===== config.mk =====
export PLATFORM = asap7
export DESIGN_NAME = nibble_uart_tx
export DESIGN_NICKNAME = d
export VERILOG_FILES = /design/src/rtl/csc_io_pkg.sv /design/src/rtl/nibble_uart_tx_baud_tick.sv /design/src/rtl/nibble_uart_tx.sv
export SDC_FILE = /design/constraint.sdc
export NUM_CORES = 1
export LEC_CHECK = 0
export ABC_AREA = 1
export BUFFER_PORTS_ARGS = -buffer_cell BUFx2_ASAP7_75t_R
export CORE_AREA = 1 1 9.1 9.3
export CORNER = BC
export CTS_BUF_LIST = BUFx8_ASAP7_75t_R
export DETAILED_ROUTE_END_ITERATION = 6
export DIE_AREA = 0 0 10.1 10.3
export GPL_TIMING_DRIVEN = 0
export PLACE_DENSITY = 0.59
export SYNTH_ARGS = -nofsm -noshare
export SYNTH_HDL_FRONTEND = slang
export SYNTH_SLANG_ARGS = --single-unit

===== constraint.sdc =====
# times in ps, capacitances in fF
create_clock -name clk -period 330 [get_ports clk]
set_input_delay 16.5 -clock clk [delete_from_list [all_inputs] [get_ports clk]]
set_output_delay 16.5 -clock clk [all_outputs]
set_load 0.5 [all_outputs]

===== src/rtl/csc_io_pkg.sv =====
// Shared definitions for the CPU-mapped nibble UART transmitter.
// NIBBLE_UART_PARITY_EN selects the 11-bit frame with an even parity bit.
package csc_io_pkg;

    typedef enum logic [2:0] {
        IDLE   = 3'd0,
        START  = 3'd1,
        DATA   = 3'd2,
        PARITY = 3'd3,
        STOP   = 3'd4
    } tx_state_t;

    localparam logic [7:0] DEF_LO_ADDR = 8'hFE;
    localparam logic [7:0] DEF_HI_ADDR = 8'hFF;

    localparam int unsigned DATA_BITS         = 8;
    localparam int unsigned FRAME_BITS_BASE   = 10;
    localparam int unsigned FRAME_BITS_PARITY = 11;

`ifdef NIBBLE_UART_PARITY_EN
    localparam int unsigned FRAME_BITS = FRAME_BITS_PARITY;

    function automatic logic even_parity(input logic [7:0] b);
        return ^b;
    endfunction
`else
    localparam int unsigned FRAME_BITS = FRAME_BITS_BASE;
`endif

endpackage


===== src/rtl/nibble_uart_tx_baud_tick.sv =====
// Bit-period counter: counts while run is high, tick marks the last cycle of each bit.
module baud_tick #(
    parameter int unsigned CLKS_PER_BIT = 16
) (
    input  logic clk,
    input  logic reset,
    input  logic run,
    output logic tick
);

    localparam int unsigned CW = $clog2(CLKS_PER_BIT);

    logic [CW-1:0] cnt;
    logic          wrap;

    assign wrap = (cnt == CW'(CLKS_PER_BIT - 1));
    assign tick = run && wrap;

    always_ff @(posedge clk or posedge reset) begin
        if (reset)
            cnt <= '0;
        else if (!run || wrap)
            cnt <= '0;
        else
            cnt <= cnt + CW'(1);
    end

endmodule


===== src/rtl/nibble_uart_tx.sv =====
// Serial transmitter fed by two CPU RAM writes: low nibble, then high nibble to send.
// Build option: NIBBLE_UART_PARITY_EN adds an even parity bit before the stop bit.
module nibble_uart_tx
    import csc_io_pkg::*;
#(
    parameter int unsigned CLKS_PER_BIT = 16,
    parameter logic [7:0]  LO_ADDR      = DEF_LO_ADDR,
    parameter logic [7:0]  HI_ADDR      = DEF_HI_ADDR
) (
    input  logic       clk,
    input  logic       reset,
    input  logic       wr_en,
    input  logic [7:0] addr,
    input  logic [3:0] wdata,
    output logic       tx,
    output logic       busy,
    output logic       overrun
);

    tx_state_t  state_q, state_d;
    logic       tx_q, tx_d;
    logic       busy_q, busy_d;
    logic       ovr_q, ovr_d;
    logic [3:0] lo_q, lo_d;
    logic [7:0] sh_q, sh_d;
    logic [2:0] idx_q, idx_d, idx_nx;
    logic       run, tick, lo_wr, hi_wr;

    assign run    = (state_q != IDLE);
    assign lo_wr  = wr_en && (addr == LO_ADDR);
    assign hi_wr  = wr_en && (addr == HI_ADDR);
    assign idx_nx = idx_q + 3'd1;

    assign tx      = tx_q;
    assign busy    = busy_q;
    assign overrun = ovr_q;

    baud_tick #(.CLKS_PER_BIT(CLKS_PER_BIT)) u_tick (
        .clk   (clk),
        .reset (reset),
        .run   (run),
        .tick  (tick)
    );

    always_ff @(posedge clk or posedge reset) begin
        if (reset) begin
            state_q <= IDLE;
            tx_q    <= 1'b1;
            busy_q  <= 1'b0;
            ovr_q   <= 1'b0;
            lo_q    <= '0;
            sh_q    <= '0;
            idx_q   <= '0;
        end else begin
            state_q <= state_d;
            tx_q    <= tx_d;
            busy_q  <= busy_d;
            ovr_q   <= ovr_d;
            lo_q    <= lo_d;
            sh_q    <= sh_d;
            idx_q   <= idx_d;
        end
    end

    always_comb begin
        state_d = state_q;
        tx_d    = tx_q;
        busy_d  = busy_q;
        ovr_d   = ovr_q;
        lo_d    = lo_q;
        sh_d    = sh_q;
        idx_d   = idx_q;

        if (lo_wr)
            lo_d = wdata;
        // busy is registered, so a write on the edge that ends the stop bit is still dropped
        if (hi_wr)
            ovr_d = busy_q;

        case (state_q)
            IDLE: begin
                if (hi_wr) begin
                    state_d = START;
                    tx_d    = 1'b0;
                    busy_d  = 1'b1;
                    sh_d    = {wdata, lo_q};
                    idx_d   = '0;
                end
            end
            START: begin
                if (tick) begin
                    state_d = DATA;
                    tx_d    = sh_q[0];
                    idx_d   = '0;
                end
            end
            DATA: begin
                if (tick) begin
                    if (idx_q == 3'(DATA_BITS - 1)) begin
`ifdef NIBBLE_UART_PARITY_EN
                        state_d = PARITY;
                        tx_d    = even_parity(sh_q);
`else
                        state_d = STOP;
                        tx_d    = 1'b1;
`endif
                    end else begin
                        idx_d = idx_nx;
                        tx_d  = sh_q[idx_nx];
                    end
                end
            end
`ifdef NIBBLE_UART_PARITY_EN
            PARITY: begin
                if (tick) begin
                    state_d = STOP;
                    tx_d    = 1'b1;
                end
            end
`endif
            STOP: begin
                if (tick) begin
                    state_d = IDLE;
                    tx_d    = 1'b1;
                    busy_d  = 1'b0;
                end
            end
            default: begin
                state_d = IDLE;
                tx_d    = 1'b1;
                busy_d  = 1'b0;
            end
        endcase
    end

endmodule


* Yosys cells after proc, flatten, opt, wreduce, memory -nomap -nowiden
Cells that the tools add are included.
** Word-level totals
- Output and inout bits :: 3
- Bits of input ports :: 15
- Word-level logic and storage cells :: 61
- Flip-flop bits (word level) :: 25
** Cells by class
- Add/sub/neg operators :: 2
- Equality and inequality tests :: 13
- Bitwise gates (word level) :: 1
- Reductions and logical operators :: 14
- $lt $le $gt $ge :: 1
- Muxes and demuxes :: 22
** Operator list (number)
- two-way mux 3 bit :: 8
- == test 8 bit (second input constant) :: 2
- != test 2 bit (second input constant) :: 6
- case mux 3 bit (4 select lines) :: 1
- AND reduction 5 bit :: 2
- case mux 3 bit (3 select lines) :: 1
- two-way mux 1 bit :: 8
- == test 3 bit (second input constant) :: 2
- nonzero test 3 bit :: 2
- adder 4 x 1 -> 4 bit (second input constant) :: 1
- == test 4 bit (second input constant) :: 1
- < comparator 3 x 4 -> 1 bit (second input constant) :: 1
- two-way mux 4 bit :: 1
- case mux 1 bit (4 select lines) :: 1
- AND reduction 4 bit :: 1
- adder 3 x 1 -> 3 bit (second input constant) :: 1
- binary-select mux 1 bit (select 3 bit) :: 1
- == test 3 x 1 -> 1 bit (second input constant) :: 1
- == test 3 x 2 -> 1 bit (second input constant) :: 1
- logical AND 1 bit :: 3
- logical NOT 3 bit :: 1
- case mux 1 bit (3 select lines) :: 1
- AND reduction 3 bit :: 1
- AND reduction 2 bit :: 1
- other kinds (4) :: 4

* Depth between registers and ports, before layout
Gate-level depths: netlist of run 1.
- Word-level depth :: 6
- Mapped depth :: 9
- Gate-level depth less buffers :: 8

* Hierarchy
Synthesis of run 1 repeated with hierarchy kept, for this count alone.
** Second synthesis, totals
- Cell total of the unflattened synthesis :: 174
- Area total of the unflattened synthesis :: 23.926 um^2
** By module, submodules not included
- nibble_uart_tx :: seq. area each 7.961 um^2, area each 20.733 um^2, cells an instance 151, times used 1
- baud_tick :: seq. area each 1.516 um^2, area each 3.193 um^2, cells an instance 23, times used 1

* Worst setup path after synthesis of run 1
Ideal clock, no wire load.
- Path kind :: register to register
- Start :: register state_q[1]
- End :: register idx_q[2]
- Stages on the path, launching flop included :: 10
- Setup slack :: 147.4 ps
- Setup time :: 14.9 ps
- Period minus slack after synthesis :: 182.6 ps
- Arrival time :: 167.7 ps
- Required time :: 315.1 ps
- Buffers on the path :: 1
- Cells stage by stage :: DFFASRHQNx1 INVx2 AND3x1 BUFx6f OAI21x1 INVx3 NOR2x2 NAND2x2 NAND2x2 NAND2x2
** On the way
- Cells in the longest elaborated chain, start to end :: 4
- Elaborated cells between the ends (all ways) :: 12
- Those cells by class :: eq/ne: 6; mux: 1; reduce/logical: 5
** RTL lines
- start: declaration :: RTL line nibble_uart_tx.sv:20 : tx_state_t state_q, state_d;
- start signal: assignment :: RTL line nibble_uart_tx.sv:55 : state_q <= state_d;
- nonzero test 3 bit :: RTL line nibble_uart_tx.sv:29 : assign run = (state_q != IDLE);
- logical AND 1 bit :: RTL line nibble_uart_tx_baud_tick.sv:17 : assign tick = run && wrap;
- != test 2 bit (no source line)
- AND reduction 5 bit (no source line)
- end signal: assignment :: RTL line nibble_uart_tx.sv:61 : idx_q <= idx_d;
- end: declaration :: RTL line nibble_uart_tx.sv:26 : logic [2:0] idx_q, idx_d, idx_nx;
Several ways; a longest one is shown, not always the timed one.
A chain may end at the register's enable or synchronous reset.

* Worst setup path after layout of run 1
- Start :: register state_q[0]
- End :: register idx_q[2]
The elaborated chain is that of the path after synthesis.

==> results of run 1 <==
==> Yosys cell counts <==
cell type / count
AND2x2: 2
AND3x1: 8
AND3x4: 1
AND4x1: 1
AO21x1: 11
AO22x1: 1
AOI21x1: 8
BUFx2: 3
BUFx6f: 1
DFFASRHQNx1: 25
INVx1: 20
INVx2: 2
INVx3: 2
NAND2x1: 22
NAND2x2: 5
NAND3x1: 3
NOR2x1: 13
NOR2x2: 2
NOR3x1: 3
OA21x2: 3
OAI21x1: 17
OAI22x1: 1
OR4x1: 1
OR5x1: 1
TIEHIx1: 1
XOR2x2: 1
==> metal layers <==
layer | up-vias | global-route usage | wire length, microns
M2 | 769 | 0.104 | 151
M4 | 10 | 0.0115 | 14
M1 | 582 | - | -
M5 | 0 | 0.0175 | 11
M6 | 0 | 0 | 0
M7 | - | 0 | 0
M3 | 29 | 0.0831 | 166
==> through the flow <==
stage / hold WS, ps / power [mW] / util / instances / setup WS (ps)
after CTS: 6.91 / 0.392 / 0.414 / 267 / 135
after detailed placement: 34.0 / 0.312 / 0.401 / 259 / 137
after global routing: 7.27 / 0.403 / 0.414 / 267 / 128
after floorplan: 19.0 / 0.292 / - / 182 / 147
after global placement: 33.4 / 0.311 / 0.401 / 259 / 137
final: 6.70 / 0.389 / 0.414 / 267 / 135
==> state kept, by name, indices dropped and copies added (netlist names) <==
name and cells:
sh_q 8, lo_q 4, u_tick.cnt 4, idx_q 3, state_q 3, busy 1
overrun 1, tx 1
==> worst max-delay path, cell delays in order (launching register included) <==
cell and delay [ps]:
DFFASRHQNx1 58, INVx1 15, AND3x1 30, OAI21x1 20
INVx3 13, NOR2x2 11, NAND2x2 16, NAND2x2 9
NAND2x2 8
==> power by group through the flow <==
stage | Clock [mW] | Sequential (mW) | Combinational (mW)
after global routing | 0.0841 | 0.145 | 0.174
after floorplan | 0 | 0.143 | 0.149
after global placement | 0 | 0.145 | 0.166
final | 0.0795 | 0.143 | 0.166
after CTS | 0.0813 | 0.143 | 0.168
after detailed placement | 0 | 0.146 | 0.166
==> kinds of logic (layout without fill, tap and decap cells) <==
kind of cell,Yosys count,count (layout),synth area share
flops,25,25,0.429
simple gates,62,62,0.292
xor+xnor,1,1,0.00726
buf+inv,28,53,0.0680
other cells,1,25,0.00198
compound gates,41,41,0.202
==> worst paths after layout <==
| check | slack [ps] | cells after the start | endpoint | start |
|---|---|---|---|---|
| setup / recovery | 135 | 8 | idx_q[2] | state_q[0] |
| hold / removal | 7 | 4 | lo_q[0] | wdata[0] |
| setup reg to reg | 135 | 8 | idx_q[2] | state_q[0] |
| hold reg to reg | 39 | 1 | lo_q[1] | lo_q[1] |
| max in group asynchronous | 255 | 2 | tx | reset |
| min in group asynchronous | 19 | 2 | overrun | reset |
==> layout by cell type (no fill, tap or decap), drive strengths merged <==
master and n:
OAI21 17, INV 25, OR5 1, AO21 11, NOR2 15, DFFASRHQN 25
TIEHI 25, XOR2 1, OR4 1, NAND2 27, AND4 1, AND2 2
NOR3 3, OA21 3, BUF 28, AND3 9, AO22 1, AOI21 8
NAND3 3, OAI22 1
==> final cells by class <==
type                       instances  share of cell area
multi-input combinational        104               0.410
sequential                        25               0.351
tap                               60              0.0648
timing repair buffer              21              0.0567
inverter                          24              0.0421
tie                               25              0.0405
clock buffer                       3              0.0194
buffer                             4              0.0135
clock inverter                     1             0.00216
==> results.md, run 1 <==
## Detailed routing
• **detailed-route via count** 1390
• **vias per cell** 5.21
• **Routed Wire Length** 343 microns
• **Iter 0 DRT Violations** 26
• **Pre-antenna DRT Iters** 2
• **DRT antenna net count** 0
• **DRC** 0
• **routed wirelength normalized by instance count** 1.28 microns

## Finish
• **# fillers** 354
• **Diodes inserted** 0
• **total number of nets in the final design** 223
• **total area of multi-input combinational cells** 11.1 sq um
• **proportion of layout cells with a drive suffix above 1** 0.227
• **area of all sequential standard cells** 9.48 sq um
• **post-route cell area** 27.0 sq um
• **Area Growth Syn to Fin** 22.2%

## Floorplan
• **core box area** 65.2 sq um
• **Die X** 10.1 microns
• **die span in y** 10.3 microns
• **Initial Utilization** 0.339
• **area of the die** 104 sq um
• **Placement Rows** 30
• **number of top-level pins** 18

## CTS
• **CTS tree** built
• **Inserted Clock Buffers** 3
• **clock latency of the later-clocked register in the worst-skew pair** 35 ps
• **Clock Sinks** 25
• **number of buffers between clock root and the deepest sink** 2
• **total of hold buffers inserted after clock tree synthesis** 4
• **cells resized by post-CTS repair** 0
• **maximum level of the CTS H-tree** 1
• **postcts setup bufs** 0
• **cell at the root of the clock tree** BUFx8
• **clock transition time at the flip-flop clock pins of the worst setup and hold paths** 14 ps

## Global routing
• **GRT Residual Overflow** 0
• **maximum number of pins on one net before global-route repair** 26
• **global-route wire length before repair** 593 microns
• **vias in the first global route** 1357
• **global-route usage over all layers** 0.0441

## Run status
• **status** complete, no violations

## Timing
• **setup repair after global routing missed its margin** false
• **summed negative setup slack over all endpoints** 0 ps
• **Setup violations, final** 0
• **Fmax achieved** 5.12 GHz
• **Pins Over Slew Limit** 0
• **clock tree skew after final layout** 1.86 ps
• **part of the cycle the worst path needs** 0.592
• **minimum clock period** 195 ps
• **final hold violation count** 0
• **headroom to the max-slew limit** 0.507
• **slew of the pin with the lowest slew margin** 158 ps

## Critical path
• **arrival time reported for the critical path endpoint** 217 ps
• **largest fanout of any net on the critical path** 6
• **Required @ worst endpoint** 352 ps
• **Crit Path Class** reg2reg
• **Setup crit end kind** flip-flop
• **startpoint class of the critical path** flip-flop

## Placement
• **number of port buffers** 17
• **hpwl dp** 280 microns
• **Area after DPL** 26.1 sq um
• **final weighted congestion in routability-driven placement** 0.486

## Pwr
• **sw power** 0.154 mW
• **worst ir drop on vdd** 3.02 mV
• **cell internal pwr** 0.235 mW
• **power density over the cells** 14400 nW/um^2
• **leakage power figure** 14.0 nW
• **sequential fraction of design power** 0.368
• **net switching fraction of the power** 0.397
• **clock network fraction of total power** 0.204
• **Gate power share** 0.427

## Synth
• **number of instances in the synthesized netlist** 158
• **main area contributors after synthesis** DFFASRHQNx1 43%, OAI21x1 9.0%, NAND2x1 8.7%
• **number of warnings printed during yosys synthesis** 1
• **Syn Area/Cell** 0.140 sq um
• **sequential fraction of the synthesis area** 0.429
• **cell taking the most area after synthesis** DFFASRHQNx1
• **summed instance area of the synthesized netlist** 22.1 sq um
• **share of the synthesized area in the top cell type** 0.429
• **number of register bits inferred by synthesis** 25
• **number of distinct library cell variants in the gate-level netlist after synthesis** 26

## Run
• **max-cap check violation count** 0

## Min path
• **Worst Hold Class** in2reg

No activity file was read; power rests on OpenSTA's default activity.
==> run 2, diff against run 1 <==
clock period = 181 ps   (was 330 ps; I/O delays follow)
==> run 2 against run 1 <==
Against the previous run: critical path depth up 1; core utilization up 2.1 points; clock skew about the same; combinational power up 100%; global-route usage up 0.23 points; sequential cell count unchanged; die area unchanged; cell area up 5.1%; first-iteration DRC count up 7.7%; via count up 5.2%; critical path type unchanged; largest power group unchanged.
==> results.md, run 2 (synthesis gave the netlist of run 1 again) <==
## Finish
• **Final Util** 0.435
• **post-route cell area** 28.4 sq um
• **leading cell types in the layout, fill and taps excluded** 28 x BUFx2, 25 x DFFASRHQNx1, 25 x TIEHIx1
• **most common cell after layout, fill and taps aside** BUFx2
• **total number of nets in the final design** 238
• **Area Growth Syn to Fin** 28.4%
• **proportion of layout cells with a drive suffix above 1** 0.284
• **flip-flop count of the largest register after layout** 8
• **Diodes inserted** 0
• **# fillers** 336
• **register with the highest flop count** sh_q
• **leading registers by flop count** sh_q x8, lo_q x4, u_tick.cnt x4
• **Layout Cells excl Fill** 282

## CTS
• **maximum level of the CTS H-tree** 1
• **clock latency of the later-clocked register in the worst-skew pair** 35 ps
• **clock transition time at the flip-flop clock pins of the worst setup and hold paths** 14 ps
• **number of buffers between clock root and the deepest sink** 2
• **Inserted Clock Buffers** 3
• **cell at the root of the clock tree** BUFx8
• **CTS tree** built
• **Clock Sinks** 25

## Placement
• **final weighted congestion in routability-driven placement** 0.490
• **number of port buffers** 17
• **hpwl dp** 279 microns
• **instance count after placement with tap cells included** 259
• **Area after DPL** 26.1 sq um

## Critical path
• **Worst path most repeated cell** NAND2x2
• **Setup crit end kind** flip-flop
• **Crit path largest cell delay** 57 ps
• **setup slack on the worst flop-to-flop path** 6 ps
• **startpoint class of the critical path** flip-flop
• **largest fanout of any net on the critical path** 6
• **Critical-path top delay cell** DFFASRHQNx1
• **Crit Path Class** reg2reg
• **Required @ worst endpoint** 203 ps
• **crit path cell chain** INVx2 > AND3x1 > BUFx6f > OAI21x1 > INVx3 > NOR2x2 > NAND2x2 > NAND2x2 > NAND2x2
• **CP bufs+invs** 3
• **cell family with most CP delay** simple AND/OR/NAND/NOR gates
• **arrival time reported for the critical path endpoint** 197 ps

## Floorplan
• **Die X** 10.1 microns
• **Initial Utilization** 0.339
• **number of top-level pins** 18
• **die span in y** 10.3 microns
• **core box area** 65.2 sq um
• **Placement Rows** 30
• **area of the die** 104 sq um

## Detailed routing
• **Iter 0 DRT Violations** 28
• **DRT antenna net count** 0
• **DRC** 0
• **detailed-route via count** 1462
• **routed wirelength normalized by instance count** 1.28 microns
• **Pre-antenna DRT Iters** 2
• **Routed Wire Length** 361 microns
• **vias per cell** 5.18

## Global routing
• **global-route wire length before repair** 629 microns
• **global-route usage over all layers** 0.0464
• **maximum number of pins on one net before global-route repair** 26
• **GRT Residual Overflow** 0
• **vias in the first global route** 1422

## Run status
• **status** complete, no violations

## Pwr
• **worst ir drop on vdd** 5.81 mV
• **leakage power figure** 15.7 nW
• **power density over the cells** 26100 nW/um^2

## Timing
• **WHS** 7.81 ps
• **minimum clock period** 175 ps
• **Setup violations, final** 0
• **Fmax achieved** 5.70 GHz
• **setup repair after global routing missed its margin** true
• **part of the cycle the worst path needs** 0.969
• **Pins Over Slew Limit** 0
• **slew of the pin with the lowest slew margin** 160 ps
• **final hold violation count** 0
• **headroom to the max-slew limit** 0.500
• **clock tree skew after final layout** 1.82 ps

## Min path
• **Worst Hold Class** in2reg

## Run
• **max-cap check violation count** 0

run 2: power by group:
part | switching, mW | internal (mW) | leakage [nW] | total, mW
registers | 0.0373 | 0.227 | 2.93 | 0.264
logic | 0.185 | 0.147 | 12.3 | 0.333
clock network | 0.0675 | 0.0773 | 0.489 | 0.145
total | 0.290 | 0.451 | 15.7 | 0.741
run 2: metal layers:
| metal | wire length [microns] | GRT usage |
|---|---|---|
| M5 | 9 | 0.0163 |
| M6 | 0 | 0 |
| M2 | 153 | 0.105 |
| M7 | 0 | 0 |
| M3 | 178 | 0.0907 |
| M4 | 20 | 0.0151 |
run 2: path summary, 6_finish.rpt:
path	start	endpoint	cells after the start
worst max register to register	state_q[1]	idx_q[2]	9
worst max-delay path	state_q[1]	idx_q[2]	9
min in group asynchronous	reset	u_tick.cnt[0]	2
max in group asynchronous	reset	tx	2
worst min register to register	lo_q[1]	lo_q[1]	1
worst min-delay path	wdata[3]	sh_q[7]	4
run 2: cell type report:
type / count / area [sq um] / area share
multi-input combinational: 104 / 11.1 / 0.392
tap: 60 / 1.75 / 0.0617
inverter: 24 / 1.14 / 0.0401
timing repair buffer: 36 / 2.83 / 0.0997
sequential: 25 / 9.48 / 0.334
buffer: 4 / 0.379 / 0.0134
clock buffer: 3 / 0.525 / 0.0185
tie: 25 / 1.09 / 0.0385
clock inverter: 1 / 0.0583 / 0.00206
run 2: per-stage QoR:
| stage | power (mW) | setup slack (ps) | setup TNS, ps |
|---|---|---|---|
| 2_1_floorplan | 0.533 | -1.59 | -1.59 |
| 3_3_place_gp | 0.568 | -11.8 | -11.8 |
| 4_1_cts | 0.734 | 1.12 | 0 |
| 5_1_grt | 0.770 | -0.406 | -0.406 |
| 3_5_place_dp | 0.569 | -11.3 | -11.3 |
| 6_report | 0.741 | 5.53 | 0 |
run 2: tightest hold or removal path: cells and delay by family:
kind,cells,cell delay (ps)
buffers and inverters,2,23
AOI/OAI and AO/OA,1,12
and+or+nand+nor,1,11
run 2: timing repair:
| item | in CTS | in global routing |
|---|---|---|
| setup buffers | 7 | 3 |
| hold buffers | 8 | 1 |
| setup endpoints to repair | 1 | 4 |
| hold endpoints to repair | 8 | 1 |
| pin swaps | 2 | 3 |
| resized for setup | 0 | 2 |
==> run 3, diff against run 2 <==
CORE_AREA = 1 1 9.4 9.6   (was 1 1 9.1 9.3)
DIE_AREA = 0 0 10.4 10.6   (was 0 0 10.1 10.3)
SYNTH_HIERARCHICAL = 1   (was unset)
SYNTH_MINIMUM_KEEP_SIZE = 0   (was unset)
==> run 3 against run 2 <==
Against the previous run: the run now ends with negative setup slack unresolved; sequential power increased by 13%; critical path depth is 3 higher; clock power is essentially flat; area after synthesis up 8.3%; count of clock-buffer cells in the layout unchanged; clock skew is 0.17 ps higher; sequential share of layout area is 2.5 points lower; die area grew 6.0%; worst setup slack got worse by 35 ps; maximum frequency decreased by 16%; power up 60%; core utilization increased by 0.19 points; critical path type unchanged.
==> results.md, run 3 <==
## Critical path
• **arrival time reported for the critical path endpoint** 241 ps
• **startpoint class of the critical path** flip-flop
• **Crit Path Class** reg2reg
• **FF-to-FF path depth** 12
• **Setup crit end kind** flip-flop
• **largest fanout of any net on the critical path** 4
• **Required @ worst endpoint** 212 ps

## Timing
• **summed negative setup slack over all endpoints** -215 ps
• **headroom to the max-slew limit** 0.578
• **final hold violation count** 0
• **Fmax achieved** 4.76 GHz
• **Setup violations, final** 8
• **Pins Over Slew Limit** 0
• **clock tree skew after final layout** 1.99 ps
• **WHS** 6.03 ps
• **minimum clock period** 210 ps
• **setup repair after global routing missed its margin** true
• **part of the cycle the worst path needs** 1.16
• **setup slack after layout** -29.1 ps
• **slew of the pin with the lowest slew margin** 135 ps

## Pwr
• **sw power** 0.548 mW
• **Power, Total** 1.18 mW
• **clock network fraction of total power** 0.124
• **power density over the cells** 38600 nW/um^2
• **cell internal pwr** 0.636 mW
• **leakage power figure** 16.7 nW
• **net switching fraction of the power** 0.463
• **Gate power share** 0.623
• **sequential fraction of design power** 0.253
• **worst ir drop on vdd** 6.24 mV

## Global routing
• **global-route usage over all layers** 0.0477
• **global-route wire length before repair** 672 microns
• **vias in the first global route** 1554
• **GRT Residual Overflow** 0
• **maximum number of pins on one net before global-route repair** 22

## CTS
• **cell at the root of the clock tree** BUFx8
• **clock latency of the later-clocked register in the worst-skew pair** 36 ps
• **number of buffers between clock root and the deepest sink** 2
• **clock transition time at the flip-flop clock pins of the worst setup and hold paths** 15 ps
• **Inserted Clock Buffers** 3
• **maximum level of the CTS H-tree** 1
• **CTS tree** built
• **Clock Sinks** 25

## Synth
• **top post-synthesis cells by count** 25 x DFFASRHQNx1, 22 x INVx1, 17 x NOR2x1
• **Syn Area/Cell** 0.138 sq um
• **main flop type after synthesis** DFFASRHQNx1
• **share of flip-flops with an asynchronous set or reset after synthesis** 1.00
• **number of instances in the synthesized netlist** 174
• **cell taking the most area after synthesis** DFFASRHQNx1
• **share of the synthesized area in the top cell type** 0.396
• **number of warnings printed during yosys synthesis** 33
• **most common cell in the netlist** DFFASRHQNx1
• **number of distinct library cell variants in the gate-level netlist after synthesis** 26
• **summed instance area of the synthesized netlist** 23.9 sq um
• **main area contributors after synthesis** DFFASRHQNx1 40%, NAND2x2 7.9%, OAI21x1 6.8%
• **sequential fraction of the synthesis area** 0.396
• **number of register bits inferred by synthesis** 25

## Run
• **max-cap check violation count** 0

## Floorplan
• **Initial Utilization** 0.342
• **die span in y** 10.6 microns
• **core box area** 70.1 sq um
• **number of top-level pins** 18
• **area of the die** 110 sq um
• **Placement Rows** 31
• **Die X** 10.4 microns

## Detailed routing
• **Iter 0 DRT Violations** 23
• **routed wirelength normalized by instance count** 1.29 microns
• **Routed Wire Length** 390 microns
• **Pre-antenna DRT Iters** 2
• **DRC** 0
• **detailed-route via count** 1560
• **DRT antenna net count** 0
• **vias per cell** 5.15

## Finish
• **leading cell types in the layout, fill and taps excluded** 29 x BUFx2, 25 x DFFASRHQNx1, 25 x TIEHIx1
• **post-route cell area** 30.6 sq um
• **total number of nets in the final design** 257
• **Diodes inserted** 0
• **flip-flop count of the largest register after layout** 8
• **most common cell after layout, fill and taps aside** BUFx2
• **proportion of layout cells with a drive suffix above 1** 0.361
• **Area Growth Syn to Fin** 28.0%
• **leading registers by flop count** sh_q x8, lo_q x4, u_tick/cnt x4
• **register with the highest flop count** sh_q

## Placement
• **final weighted congestion in routability-driven placement** 0.492
• **hpwl dp** 304 microns
• **number of port buffers** 17
• **setup slack at placement** -65.6 ps
• **Area after DPL** 28.1 sq um

## Min path
• **hold path cells** 4
• **Worst Hold Class** in2reg

## Run status
• **status** finished, violations left
• **failing checks** negative setup slack

==> run 3: changes by cell type in the layout (fill, tap and decap cells not counted), moves of 3 or more <==
cell	before	now
INVx2	3	7
NAND2x1	22	15
OAI21x1	17	14
AO21x1	11	14
NAND2x2	5	13
BUFx3	10	13
NOR2x2	3	6
NOR2x1	12	17
==> run 3: power by group through the flow <==
| stage | logic [mW] | clock network, mW | registers, mW |
|---|---|---|---|
| 2_1_floorplan | 0.589 | 0 | 0.309 |
| 3_5_place_dp | 0.652 | 0 | 0.314 |
| 4_1_cts | 0.719 | 0.150 | 0.299 |
| 5_1_grt | 0.777 | 0.156 | 0.302 |
| 3_3_place_gp | 0.649 | 0 | 0.314 |
| 6_report | 0.738 | 0.147 | 0.299 |
==> run 3: area by class of cell <==
type / count / area (sq um)
Timing Repair Buffer: 40 / 3.15
Clock inverter: 1 / 0.0583
Fill cell: 395 / 39.4
Tap cell: 62 / 1.81
Sequential cell: 25 / 9.48
Multi-Input combinational cell: 114 / 12.6
Tie cell: 25 / 1.09
Buffer: 5 / 0.539
Inverter: 28 / 1.34
Clock buffer: 3 / 0.525
==> run 3: worst max-delay path: stages (launching register included) <==
cell         delay (ps)
DFFASRHQNx1          42
BUFx6f               16
NAND2x2              11
NOR2x2               12
INVx3                 6
AND4x2               30
NOR2x2               10
NAND3x2              18
INVx2                 9
AOI21x1              14
NAND2x2              13
NAND2x1              13
OAI21x1               9
==> run 3: metrics by stage <==
| step | utilization | cells |
|---|---|---|
| finish | 0.437 | 303 |
| global route | 0.437 | 303 |
| CTS | 0.434 | 301 |
| detailed placement | 0.401 | 276 |
| global placement | 0.401 | 276 |
| floorplan | - | 197 |
==> run 3: cell families after synthesis <==
| logic type | Yosys count | share of synthesized area |
|---|---|---|
| compound gates | 38 | 0.169 |
| xor+xnor | 2 | 0.0140 |
| buf+inv | 33 | 0.0774 |
| flops | 25 | 0.396 |
| other cells | 2 | 0.00366 |
| simple gates | 74 | 0.340 |
==> run 3: what timing repair did <==
action,4_1_cts,5_1_grt
setup buffers,10,2
endpoints found under the setup margin,12,8
hold buffers,11,0
pin swaps,5,2
gates resized for setup,1,1
endpoints found under the hold margin,12,0
==> run 3: per-layer routing <==
metal,vias to the layer above,routed length [microns],global-route usage
M1,650,-,-
M7,-,0,0
M6,0,0,0
M2,855,162,0.106
M3,41,190,0.0930
M5,0,17,0.0227
M4,14,20,0.0123
==> run 3: path summary, 6_finish.rpt <==
| check | startpoint | end | slack (ps) |
|---|---|---|---|
| min in group asynchronous | reset | u_tick/cnt[3] | 9 |
| min reg2reg | lo_q[1] | sh_q[1] | 39 |
| min | wdata[0] | sh_q[4] | 6 |
| max in group asynchronous | reset | tx | 113 |
| max | state_q[2] | tx | -29 |
| max reg2reg | state_q[2] | tx | -29 |
